--- src/rtl/truth_table_scanner_pkg.sv ---
// truth_table_scanner_pkg: shared types and constants for the truth-table scanner
// Provides the scanner state encoding, the default table depth and the golden
// truth table of the default 5-input SOP circuit f = V'W'Z' + WY'Z + VXZ.
package truth_table_scanner_pkg;
    typedef enum logic [1:0] {
        IDLE = 2'd0,
        RUN  = 2'd1,
        DONE = 2'd2
    } state_t;
    localparam int N_IN_DEFAULT = 5;
    localparam int DEPTH = 2**N_IN_DEFAULT;
    // Minterms 0,2,4,6,9,13,21,23,25,29,31
    localparam logic [DEPTH-1:0] SOP5_EXPECTED = 32'hA2A02255;
endpackage

--- src/rtl/truth_table_scanner_timer.sv ---
// tt_settle_timer: settle-delay down-counter for the truth-table scanner
// Ports:
//   i_clk   rising-edge clock
//   i_rst   synchronous active-high reset (counter cleared)
//   i_load  reload the counter with SETTLE
//   o_zero  high when the counter has reached zero (sample may be taken)
module tt_settle_timer #(
    parameter int SETTLE = 1
) (
    input  logic i_clk,
    input  logic i_rst,
    input  logic i_load,
    output logic o_zero
);
    logic [3:0] r_cnt;
    always_ff @(posedge i_clk) begin
        if (i_rst)
            r_cnt <= '0;
        else if (i_load)
            r_cnt <= 4'(SETTLE);
        else if (r_cnt != 4'd0)
            r_cnt <= r_cnt - 4'd1;
    end
    assign o_zero = (r_cnt == 4'd0);
endmodule

--- src/rtl/truth_table_scanner.sv ---
// truth_table_scanner: sweeps all input vectors through an external block and grades its truth table
// Ports:
//   i_clk          rising-edge clock
//   i_rst          synchronous active-high reset
//   i_start        one-cycle sweep request, honoured in IDLE or DONE only
//   o_vec_out      vector driven to the block under test (MSB = V ... LSB = Z)
//   i_dut_out      output of the block under test
//   o_busy         high while sweeping
//   o_done         high while results are held
//   o_table_out    captured truth table, bit i = output for vector i
//   o_ones_count   number of ones in the captured table
//   o_pass         1 in DONE iff the table matches EXPECTED
//   o_fail_count   number of mismatching indices
//   o_first_fail   lowest mismatching index (0 if none)
module truth_table_scanner
    import truth_table_scanner_pkg::*;
#(
    parameter int                  N_IN     = 5,
    parameter int                  SETTLE   = 1,
    parameter logic [2**N_IN-1:0]  EXPECTED = SOP5_EXPECTED
) (
    input  logic                i_clk,
    input  logic                i_rst,
    input  logic                i_start,
    output logic [N_IN-1:0]     o_vec_out,
    input  logic                i_dut_out,
    output logic                o_busy,
    output logic                o_done,
    output logic [2**N_IN-1:0]  o_table_out,
    output logic [N_IN:0]       o_ones_count,
    output logic                o_pass,
    output logic [N_IN:0]       o_fail_count,
    output logic [N_IN-1:0]     o_first_fail
);
    localparam int L_DEPTH = 2**N_IN;

    state_t              r_state;
    logic [N_IN-1:0]     r_vec;
    logic [L_DEPTH-1:0]  r_table;
    logic [N_IN:0]       r_ones;
    logic [N_IN:0]       r_fails;
    logic [N_IN-1:0]     r_first;
    logic                r_busy;
    logic                r_done;
    logic                r_pass;

    logic                w_start_ok;
    logic                w_zero;
    logic                w_capture;
    logic                w_last;
    logic                w_mismatch;
    logic [N_IN:0]       w_fail_next;
    logic                w_load;

    assign w_start_ok  = i_start && (r_state != RUN);
    assign w_capture   = (r_state == RUN) && w_zero;
    assign w_last      = (r_vec == N_IN'(L_DEPTH - 1));
    assign w_mismatch  = (i_dut_out != EXPECTED[r_vec]);
    assign w_fail_next = r_fails + (N_IN+1)'(w_mismatch);
    // Settle count restarts on every new vector, including the first one
    assign w_load      = w_start_ok || (w_capture && !w_last);

    tt_settle_timer #(.SETTLE(SETTLE)) u_timer (
        .i_clk  (i_clk),
        .i_rst  (i_rst),
        .i_load (w_load),
        .o_zero (w_zero)
    );

    always_ff @(posedge i_clk) begin
        if (i_rst) begin
            r_state <= IDLE;
            r_vec   <= '0;
            r_table <= '0;
            r_ones  <= '0;
            r_fails <= '0;
            r_first <= '0;
            r_busy  <= 1'b0;
            r_done  <= 1'b0;
            r_pass  <= 1'b0;
        end else if (w_start_ok) begin
            r_state <= RUN;
            r_vec   <= '0;
            r_table <= '0;
            r_ones  <= '0;
            r_fails <= '0;
            r_first <= '0;
            r_busy  <= 1'b1;
            r_done  <= 1'b0;
            r_pass  <= 1'b0;
        end else if (w_capture) begin
            r_table[r_vec] <= i_dut_out;
            r_ones         <= r_ones + (N_IN+1)'(i_dut_out);
            r_fails        <= w_fail_next;
            // Record only the first mismatch of the sweep
            if (w_mismatch && (r_fails == '0))
                r_first <= r_vec;
            if (w_last) begin
                r_state <= DONE;
                r_busy  <= 1'b0;
                r_done  <= 1'b1;
                r_pass  <= (w_fail_next == '0);
            end else begin
                r_vec <= r_vec + N_IN'(1);
            end
        end
    end

    assign o_vec_out    = r_vec;
    assign o_busy       = r_busy;
    assign o_done       = r_done;
    assign o_table_out  = r_table;
    assign o_ones_count = r_ones;
    assign o_pass       = r_pass;
    assign o_fail_count = r_fails;
    assign o_first_fail = r_first;
endmodule

--- config.mk ---
export PLATFORM = ihp-sg13g2
export DESIGN_NAME = truth_table_scanner
export DESIGN_NICKNAME = d
export VERILOG_FILES = /design/src/rtl/truth_table_scanner_pkg.sv /design/src/rtl/truth_table_scanner_timer.sv /design/src/rtl/truth_table_scanner.sv
export SDC_FILE = /design/constraint.sdc
export NUM_CORES = 1
export LEC_CHECK = 0
export BUFFER_PORTS_ARGS = -buffer_cell sg13g2_buf_2
export CAP_MARGIN = 20
export CORE_MARGIN = 25
export CORE_UTILIZATION = 51
export DETAILED_ROUTE_END_ITERATION = 8
export PLACE_DENSITY = 0.76
export SLEW_MARGIN = 20
export SYNTH_ARGS = -nofsm -noshare
export SYNTH_HDL_FRONTEND = slang
export SYNTH_SLANG_ARGS = --single-unit
--- constraint.sdc ---
create_clock -name i_clk -period 1.6 [get_ports i_clk]
set_clock_uncertainty 0.2 [all_clocks]
set_input_delay 0.4 -clock i_clk [delete_from_list [all_inputs] [get_ports i_clk]]
set_output_delay 0.4 -clock i_clk [all_outputs]
set_load 0.005 [all_outputs]
# Word level (Yosys, flattened, before mapping)
# Memories as Yosys holds them, arrays and structs flattened. A register that Yosys moved wholly into a read port is not among the register bits.
# Index checks and enable logic that the tools add are counted.
# W data, S select, Z words.
dict set report totals {
  reg_bits 62
  romBits 32
  inputBits 4
  out_inout_bits 57
  wordCells 57
  mem_count 1
}
# name depth word_bits rd rd_clocked_by_memory_dff wr line_no
set mem_list {}
lappend mem_list {{(no name shown)} 32 1 1 1 0 truth_table_scanner.sv:58} ;# assign w_mismatch = (i_dut_out != EXPECTED[r_vec]);
dict set report classes {
  add_sub_neg 4
  n_lt_le_gt_ge 2
  eq_ne 4
  n_mux 14
  bitwise 1
  n_reduce_logical 20
}
# cell count
set ops {}
lappend ops {{$bwmux W32} 1}
lappend ops {{$add A6 B1 Y6} 2}
lappend ops {{$logic_not A6 Y1} 2}
lappend ops {{$mux W1} 10}
lappend ops {{$mux W5} 2}
lappend ops {{$reduce_and A2 Y1} 4}
lappend ops {{$lt A5 B6 Y1 const B} 1}
lappend ops {{$reduce_bool A2 Y1} 3}
lappend ops {{$add A5 B1 Y5 const B} 1}
lappend ops {{$demux W1 S5} 1}
lappend ops {{$eq A5 B5 Y1 const B} 1}
lappend ops {{$ge A5 B1 Y1 const B} 1}
lappend ops {{$logic_and A1 B1 Y1} 5}
lappend ops {{$logic_not A4 Y1} 1}
lappend ops {{$reduce_bool A4 Y1} 1}
lappend ops {{$reduce_or A2 Y1} 2}
lappend ops {{$sub A4 B1 Y4 const B} 1}
lappend ops {{$eq A2 B1 Y1 const B} 1}
lappend ops {{$ne A2 B1 Y1 const B} 1}
lappend ops {{$logic_not A1 Y1} 1}
lappend ops {{$logic_or A1 B1 Y1} 1}
lappend ops {{$ne A1 B1 Y1} 1}
lappend ops {{$not A1 Y1} 1}

# Depth between registers and ports, before layout
# Gate-level depths: netlist of run 1.
dict set report logic_depth {
  word_depth 5
  ltp_mapped 7
}

# Cells and area by module
# A second synthesis of run 1 with hierarchy kept.
dict set report unflattened {
  hier_cells 332
  hier_area_um2 5722.6
}
# mod n_inst cells_per_inst area_each_um2 seq_area_each_um2
set modules_own_cells {}
lappend modules_own_cells {truth_table_scanner 1 312 5374.2 2841.4}
lappend modules_own_cells {tt_settle_timer 1 20 348.4 196.0}

# Worst setup path after synthesis of run 1
# Ideal clock, no wire load.
dict set report synth_timing {
  path_kind {input -> register}
  from {input i_dut_out}
  to {register r_first[3] (netlist: o_first_fail[3])}
  setup_time_ns 0.122
  arrival_ns 1.285
  t_required_ns 1.278
  setup_slack_ns -0.006
  cell_stages 6
  n_path_buf 2
  cell_sequence {buf_4 xor2_1 nand3_1 buf_2 nor4_2 mux2_1}
}
dict set report synth_between {
  elab_chain_cells 3
}
# item line_no
set synth_lines {}
lappend synth_lines {{start, declared} truth_table_scanner.sv:26} ;# input logic i_dut_out,
lappend synth_lines {{$ne A1 B1 Y1} truth_table_scanner.sv:58}
lappend synth_lines {{$logic_and A1 B1 Y1} truth_table_scanner.sv:96} ;# if (w_mismatch && (r_fails == '0))
lappend synth_lines {{$reduce_and A2 Y1 (no line)} -}
lappend synth_lines {{end signal, assigned} truth_table_scanner.sv:97} ;# r_first <= r_vec;
lappend synth_lines {{end, declared} truth_table_scanner.sv:42} ;# logic [N_IN-1:0] r_first;
# Every way passes these cells.
# A chain may end at the register's enable or synchronous reset.

# Worst setup path in the final report of run 1
dict set report layout_timing {
  from {register u_timer.r_cnt[0]}
  to {register r_table[14] (netlist: o_table_out[14])}
}
dict set report layout_between {
  elab_chain_cells 2
}
# item line_no
set layout_lines {}
lappend layout_lines {{start, declared} truth_table_scanner_timer.sv:15} ;# logic [3:0] r_cnt;
lappend layout_lines {{start signal, assigned} truth_table_scanner_timer.sv:20} ;# r_cnt <= 4'(SETTLE);
lappend layout_lines {{start signal, assigned} truth_table_scanner_timer.sv:22} ;# r_cnt <= r_cnt - 4'd1;
lappend layout_lines {{$logic_not A4 Y1} truth_table_scanner_timer.sv:24} ;# assign o_zero = (r_cnt == 4'd0);
lappend layout_lines {{$logic_and A1 B1 Y1} truth_table_scanner.sv:56} ;# assign w_capture = (r_state == RUN) && w_zero;
lappend layout_lines {{end signal, assigned by index} truth_table_scanner.sv:92} ;# r_table[r_vec] <= i_dut_out;
lappend layout_lines {{end, declared} truth_table_scanner.sv:39} ;# logic [L_DEPTH-1:0] r_table;
# Every way passes these cells.

==> results of run 1 <==
cell usage in the layout (no fill, tap or decap):
master / synthesis / routed
and3_1: 1 / 1
xnor2_1: 7 / 7
mux2_1: 9 / 9
dfrbpq_1: 62 / 62
or3_1: 3 / 3
and2_1: 12 / 12
nor2_1: 20 / 20
buf_4: 1 / 2
tiehi: 1 / 62
or4_1: 2 / 2
xor2_1: 4 / 4
inv_1: 8 / 10
nand3_1: 8 / 8
nor2b_1: 6 / 6
a21oi_1: 45 / 45
nand2b_1: 3 / 3
nand4_1: 40 / 40
nand2_1: 26 / 26
buf_8: 0 / 17
dlygate4sd3_1: 0 / 1
a22oi_1: 3 / 3
a21o_1: 2 / 2
buf_2: 5 / 67
nand3b_1: 1 / 1
o21ai_1: 38 / 38
buf_1: 24 / 54
or2_1: 2 / 2
nor4_1: 6 / 6
nor3_1: 10 / 10
nor4_2: 2 / 2
nor3_2: 2 / 2
worst max-delay path by stage:
stage / startpoint / to / cells after the start
2_1_floorplan: i_dut_out / o_first_fail[3]$_SDFFE_PP0P_ / 6
3_3_place_gp: i_dut_out / o_table_out[10]$_SDFFE_PP0P_ / 6
3_5_place_dp: i_dut_out / o_first_fail[1]$_SDFFE_PP0P_ / 6
4_1_cts: u_timer.r_cnt[0]$_SDFFE_PP0P_ / o_table_out[15]$_SDFFE_PP0P_ / 6
5_1_grt: u_timer.r_cnt[0]$_SDFFE_PP0P_ / o_table_out[30]$_SDFFE_PP0P_ / 5
6_report: u_timer.r_cnt[0]$_SDFFE_PP0P_ / o_table_out[14]$_SDFFE_PP0P_ / 5
power by group:
group | switching [uW] | internal (uW)
Combinational | 109 | 55.4
Clock | 440 | 756
Sequential | 7.90 | 2110
Total | 557 | 2920
stage by stage:
step	hold slack (ns)	util, %	cells	cell area (sq um)	setup slack (ns)
4_1_cts	0.003860	69.10	526	7481	0.09186
6_report	0.1021	69.25	527	7497	0.08835
3_5_place_dp	0.09689	65.38	507	7078	0.03344
3_3_place_gp	0.09104	65.38	507	7078	0.07737
2_1_floorplan	0.08857	-	414	6274	0.02193
5_1_grt	0.1084	69.25	527	7497	0.003938
cells by family after synthesis:
group / after synthesis
buffers and inverters: 38
flip-flops: 62
other: 1
multiplexers: 9
AND/OR/NAND/NOR: 144
XOR/XNOR: 11
AO/OA/AOI/OAI: 88
worst max-delay path: cells and delay by family (launching register included):
kind                   cells  cell delay (ns)
and+or+nand+nor            3             0.69
DFF                        1             0.23
buffers and inverters      1             0.16
AOI/OAI and AO/OA          1             0.11
state kept, by name, summed over array words and instances, names as in the netlist, named ones only:
signal	cells
o_ones_count	6
u_timer.r_cnt	4
o_first_fail	5
o_pass	1
o_vec_out	5
o_fail_count	6
o_done	1
o_busy	1
o_table_out	32
routing by layer:
metal,wire [microns],global-route usage (%),up-vias
Metal1,-,-,1615
Metal2,6745,19.14,1409
Metal3,5533,11.37,88
Metal4,572,0.05635,0
Metal5,0,0,-
cell type report:
type	count	area [sq um]
Fill cell	544	3329
Sequential cell	62	3037
Multi-Input combinational cell	252	2509
Timing Repair Buffer	124	1054
Tie cell	62	450.0
Clock buffer	17	391.9
Inverter	8	43.55
Clock inverter	2	10.89
==> summary.md, run 1 <==
| Metric | Value |
|---|---|
| Setup crit end kind | flip-flop |
| Core Footprint | between 10000 and 15000 sq um |
| Io pins | 61 |
| Slew @ Worst Pin | 0.2836 ns |
| Hold Violations, Final | 0 |
| Chip Width | 156.9 microns |
| Hold wc startpoint | o_table_out[13]$_SDFFE_PP0P_ |
| HPWL after DPL | 10010 microns |
| Via count | 3112 |
| Seq/Total Area, Yosys | 52.09% |
| GRT Util Overall | under 10% |
| Worst EP required | 1.60 ns |
| Setup violators final | 0 |
| Synth Area per Inst | 16.52 sq um |
| Syn Std Cell Area | 5831 sq um |
| Crit share post-route | 94.48% |
| Tapcells | 0 |
| Min cycle time layout | 1.512 ns |
| Post-synthesis mux area share | 2.800% |
| CP Class | reg -> reg |
| RD Place Congestion | 0.5090 |
| Post-synthesis simple-gate area fraction | 23.58% |
| Synth cell count leaders | dfrbpq_1 (62), a21oi_1 (45), nand4_1 (40), o21ai_1 (38), nand2_1 (26) |
| Leak pwr | 0.2431 uW |
| Fmax achieved | ~660 MHz |
| Layout area overhead | 28.56% |
| Synth area leaders | dfrbpq_1 (52%), nand4_1 (7.5%), a21oi_1 (7.0%) |
| Post-CTS sizing | 0 |
| Tot Pwr | around 3500 uW |
| Failing checks | max-fanout violations |
| Reg2reg start | u_timer.r_cnt[0]$_SDFFE_PP0P_ |
| Clock latency on the worst-skew pair | 0.34 ns |
| Num CTS Buffers | 17 |
| Critical path peak fanout | 7 |
| Max-fanout violation count | 1 |
| Final TNS setup | 0 ns |
| Hold endpoint | o_table_out[13]$_SDFFE_PP0P_ |
| Die ar. | 24630 sq um |
| Post-synthesis compound-gate area fraction | around 14% |
| Post-CTS setup buffer count | 0 |
| Drt total wl | 12850 microns |
| Synth unique cells | 29 |
| Ratio of cells with drive above 1 in the final layout | between 10% and 20% |
| Initial DRC Count | approximately 260 |
| Worst Setup Start Kind | flip-flop |
| Slew margin rel. | 88.69% |
| Post-synth top flop | dfrbpq_1 |
| Largest net degree at the start of global routing | 17 |
| Initial antenna violation count | 0 |
| Crit-path cells | or4_1, nor3_2, buf_1, nand4_1, a21oi_1 |
| Min-Delay Path Class | reg -> reg |
| Area leader, netlist | dfrbpq_1 |
| GRT overflow | 0 |
| DRT antenna net count | 0 |
| Final nets | 531 |
| Post-Synthesis Cells | between 300 and 400 |
| Main combinational cell family by area after synthesis | simple AND/OR/NAND/NOR gates |
| CTS max path bufs | 2 |
| Pwr/cell area | between 400 and 500 nW/um^2 |
| Reg2reg end | o_table_out[14]$_SDFFE_PP0P_ |
| Max-slew violation count | 0 |
| Count leader, synth | dfrbpq_1 |
| CTS tree | done |
| Rows | 27 |
| Die Ht | 156.9 microns |
| Status | finished with violations |
| DRT Pass-1 Iters | 4 |
| DRC Markers | 0 |
| Reg-to-reg slack, setup | roughly 0.088 ns |
| Clock Sinks | 62 |
| H-tree levels | 4 |
| Max-cap violations | 0 |
| Wirelength per Cell | 24.38 microns |
| Max VDD drop | 4656 uV |
| # diodes | 0 |
| Post-synthesis xor/xnor area fraction | under 10% |
| Number of global-route vias before repair | 3122 |
| CTS root buf | buf_4 |
| R2R depth | 5 |
| Post-CTS Hold Buffers | 0 |
| Synth top area share | between 50% and 60% |
| Number of synthesized register bits | 62 |
| Vias per Instance | 5.905 |
| I/O Buffers | 60 |
| Warnings, synthesis | 1 |
| RSZ-0062 raised after global routing | no |
| First-pass GRT wire length | 20350 microns |
| Clock slew at reported path FFs | 0.03 ns |
| Slowest cell on crit path | or4_1 |
| Hold path cells | 2 |
| Initial Util | 53.86% |
| Critical Path Max Stage Delay | 0.31 ns |
| Arrival time worst endpoint | ~1.5 ns |
No activity file was read; power rests on OpenSTA's default activity.
==> run 2: changes to the inputs <==
--- a/config.mk
+++ b/config.mk
@@ -5,12 +5,13 @@
 export SDC_FILE = /design/constraint.sdc
 export NUM_CORES = 1
 export LEC_CHECK = 0
+export ABC_AREA = 1
 export BUFFER_PORTS_ARGS = -buffer_cell sg13g2_buf_2
 export CAP_MARGIN = 20
 export CORE_MARGIN = 25
-export CORE_UTILIZATION = 51
+export CORE_UTILIZATION = 50
 export DETAILED_ROUTE_END_ITERATION = 8
-export PLACE_DENSITY = 0.76
+export PLACE_DENSITY = 0.75
 export SLEW_MARGIN = 20
 export SYNTH_ARGS = -nofsm -noshare
 export SYNTH_HDL_FRONTEND = slang
==> run 2 against run 1 <==
The run still ends with max-fanout violations unresolved. Global-route usage is 0.36 points lower. Die area down 2.2%. Clock-buffer cell count did not move. Area after synthesis decreased by 5.2%. Final cell count fell by 0.95%. Worst setup slack better by 0.012 ns. Final area shrank 5.1%. Routed wire length shrank 7.4%. Critical path type unchanged.
==> summary.md, run 2 <==
| Metric | Value |
|---|---|
| Status | finished with violations (unchanged) |
| Failing checks | max-fanout violations (unchanged) |
| Fmax achieved | 666.8 MHz (was 661.5 MHz) |
| Final nets | 526 (was 531) |
| Most frequent cells in the layout | nor3_1 (70), buf_2 (63), dfrbpq_1 (62), tiehi (62), a21oi_1 (54) (was buf_2 (67), dfrbpq_1 (62), tiehi (62), buf_1 (54), a21oi_1 (45)) |
| Core Footprint | 10680 sq um (was 10830 sq um) |
| Max-fanout violation count | 1 (unchanged) |
| WL Metal2 | 6332 microns (was 6745 microns) |
| Seq/Total Area, Yosys | 54.92% (was 52.09%) |
| Most common cell after layout, fill and taps aside | nor3_1 (was buf_2) |
| Layout area overhead | 28.61% (was 28.56%) |
| Metal3 WL | 5108 microns (was 5533 microns) |
| Largest register FFs | 32 (unchanged) |
| Slew margin rel. | 91.11% (was 88.69%) |
| Fin cells | 522 (was 527) |
| Number of global-route vias before repair | 2897 (was 3122) |
| Via count | 2878 (was 3112) |
| Final setup margin | 0.1004 ns (was 0.08835 ns) |
| Synth cell count leaders | nor3_1 (70), dfrbpq_1 (62), a21oi_1 (54), inv_1 (40), nand2_1 (40) (was dfrbpq_1 (62), a21oi_1 (45), nand4_1 (40), o21ai_1 (38), nand2_1 (26)) |
| Tot Pwr | 3549 uW (was 3475 uW) |
| Post-synth top flop | dfrbpq_1 (unchanged) |
| Pwr/cell area | 499.0 nW/um^2 (was 463.5 nW/um^2) |
| Critical path peak fanout | 7 (unchanged) |
| Warnings, synthesis | 1 (unchanged) |
| Worst EP required | 1.62 ns (was 1.60 ns) |
| Initial Util | 51.78% (was 53.86%) |
| Area leader, netlist | dfrbpq_1 (unchanged) |
| CTS tree | done (unchanged) |
| Critical Path Max Stage Delay | 0.22 ns (was 0.31 ns) |
| Count leader, synth | nor3_1 (was dfrbpq_1) |
| Initial antenna violation count | 0 (unchanged) |
| Slowest cell on crit path | dfrbpq_1 (was or4_1) |
| Synth top area share | 54.92% (was 52.09%) |
| DRC Markers | 0 (unchanged) |
| Ratio of cells with drive above 1 in the final layout | 18.20% (was 17.08%) |
| RD Place Congestion | 0.4965 (was 0.5090) |
| Slew @ Worst Pin | 0.2229 ns (was 0.2836 ns) |
| Wirelength per Cell | 22.79 microns (was 24.38 microns) |
| Setup violators final | 0 (unchanged) |
| First-pass GRT wire length | 18840 microns (was 20350 microns) |
| Vias per Instance | 5.513 (was 5.905) |
| Post-DP Area | 6661 sq um (was 7078 sq um) |
| Hold Violations, Final | 0 (unchanged) |
| Max-slew violation count | 0 (unchanged) |
| Finished Core Util | 66.60% (was 69.25%) |
| Synth area leaders | dfrbpq_1 (55%), nor3_1 (11%), a21oi_1 (8.9%) (was dfrbpq_1 (52%), nand4_1 (7.5%), a21oi_1 (7.0%)) |
| Tapcells | 0 (unchanged) |
| Max-cap violations | 0 (unchanged) |
| Chip Width | 155.2 microns (was 156.9 microns) |
| GRT overflow | 0 (unchanged) |
| Setup crit end kind | flip-flop (unchanged) |
| Die ar. | 24080 sq um (was 24630 sq um) |
| DR WL Metal4 | 415 microns (was 572 microns) |
| DRT Pass-1 Iters | 4 (unchanged) |
| DRT antenna net count | 0 (unchanged) |
| Min-Delay Path Class | reg -> reg (unchanged) |
| Max VDD drop | 4121 uV (was 4656 uV) |
| Worst Setup Start Kind | flip-flop (unchanged) |
| Cells after DPL | 499 (was 507) |
| Crit share post-route | 93.73% (was 94.48%) |
| Number of synthesized register bits | 62 (unchanged) |
| Synth Area per Inst | 15.62 sq um (was 16.52 sq um) |
| GRT Util Overall | 7.055% (was 7.417%) |
| Syn Std Cell Area | 5530 sq um (was 5831 sq um) |
| Leak pwr | 0.2504 uW (was 0.2431 uW) |
| Clock latency on the worst-skew pair | 0.33 ns (was 0.34 ns) |
| Clock Sinks | 62 (unchanged) |
| Initial DRC Count | 249 (was 261) |
| Drt total wl | 11900 microns (was 12850 microns) |
| HPWL after DPL | 9291 microns (was 10010 microns) |
| Clock slew at reported path FFs | 0.03 ns (about the same) |
| H-tree levels | 4 (unchanged) |
| Crit-path cells | nor3_2, nand2_2, nor2_2, buf_4, nand3_1, nor2b_2, nand2_2, nor2b_2, nand2_1, nor2b_1 (was or4_1, nor3_2, buf_1, nand4_1, a21oi_1) |
| Io pins | 61 (unchanged) |
| I/O Buffers | 60 (unchanged) |
| DP Worst Slack | -0.02088 ns (was 0.03344 ns) |
| Rows | 27 (unchanged) |
| # diodes | 0 (unchanged) |
| CTS max path bufs | 2 (unchanged) |
| Post-Synthesis Cells | 354 (was 353) |
| Arrival time worst endpoint | 1.52 ns (about the same) |
| Min cycle time layout | 1.500 ns (was 1.512 ns) |
| CTS root buf | buf_4 (unchanged) |
| CP Class | reg -> reg (unchanged) |
| Die Ht | 155.2 microns (was 156.9 microns) |
| Synth unique cells | 26 (was 29) |
| Num CTS Buffers | 17 (unchanged) |
| Largest net degree at the start of global routing | 17 (unchanged) |
| Design area | 7112 sq um (was 7497 sq um) |
==> run 2: cells by family (layout without fill, tap and decap cells) <==
| group | Yosys count | after routing | synth area share [%] |
|---|---|---|---|
| simple gates | 157 | 157 | 24.64 |
| compound gates | 73 | 73 | 12.11 |
| flops | 62 | 62 | 54.92 |
| buf+inv | 55 | 162 | 6.627 |
| xor+xnor | 6 | 6 | 1.575 |
| other cells | 1 | 62 | 0.1312 |
==> run 2: metal layers <==
layer	vias to the layer above	global-route usage, %	share of wire (%)
Metal2	1259	18.28	53
Metal1	1522	-	-
Metal3	89	10.80	43
Metal5	-	0	0.34
Metal4	8	0	3.5
==> run 2: worst paths after layout <==
| path | start | end | slack [ns] | cells past startpoint |
|---|---|---|---|---|
| worst max-delay path | u_timer.r_cnt[0]$_SDFFE_PP0P_ | o_ones_count[4]$_SDFFE_PP0P_ | 0.10 | 10 |
| worst min-delay path | o_table_out[15]$_SDFFE_PP0P_ | o_table_out[15]$_SDFFE_PP0P_ | 0.09 | 2 |
| worst max register to register | u_timer.r_cnt[0]$_SDFFE_PP0P_ | o_ones_count[4]$_SDFFE_PP0P_ | 0.10 | 10 |
| worst min register to register | o_table_out[15]$_SDFFE_PP0P_ | o_table_out[15]$_SDFFE_PP0P_ | 0.09 | 2 |
==> run 2: report_power, final <==
part | internal (uW) | switching, uW
clock network | 755 | 431
logic | 64.8 | 143
registers | 2130 | 20.0
==> run 2: area by class of cell <==
type | count | area (sq um)
Clock buffer | 17 | 391.9
Clock inverter | 2 | 10.89
Fill cell | 580 | 3567
Inverter | 42 | 235.9
Multi-Input combinational cell | 236 | 2123
Sequential cell | 62 | 3037
Tie cell | 62 | 450.0
Timing Repair Buffer | 101 | 863.7
==> run 2: critical path, delay by kind of cell (launching register included) <==
family / cells / cell delay, ns
AND/OR/NAND/NOR: 9 / 0.82
buffers and inverters: 1 / 0.15
flip-flops: 1 / 0.22
==> run 2: timing repair <==
| action | CTS | global route |
|---|---|---|
| endpoints found under the hold margin | 2 | 0 |
| setup buffers | 0 | 3 |
| resized for setup | 0 | 3 |
| setup endpoints to repair | 0 | 17 |
| hold buffers | 1 | 0 |
==> run 2: through the flow <==
step,setup TNS (ns),hold WS [ns]
2_1_floorplan,0,0.07197
3_3_place_gp,0,0.07584
3_5_place_dp,-0.02088,0.07626
4_1_cts,0,0.06506
5_1_grt,-0.006874,0.06921
6_report,0,0.08527
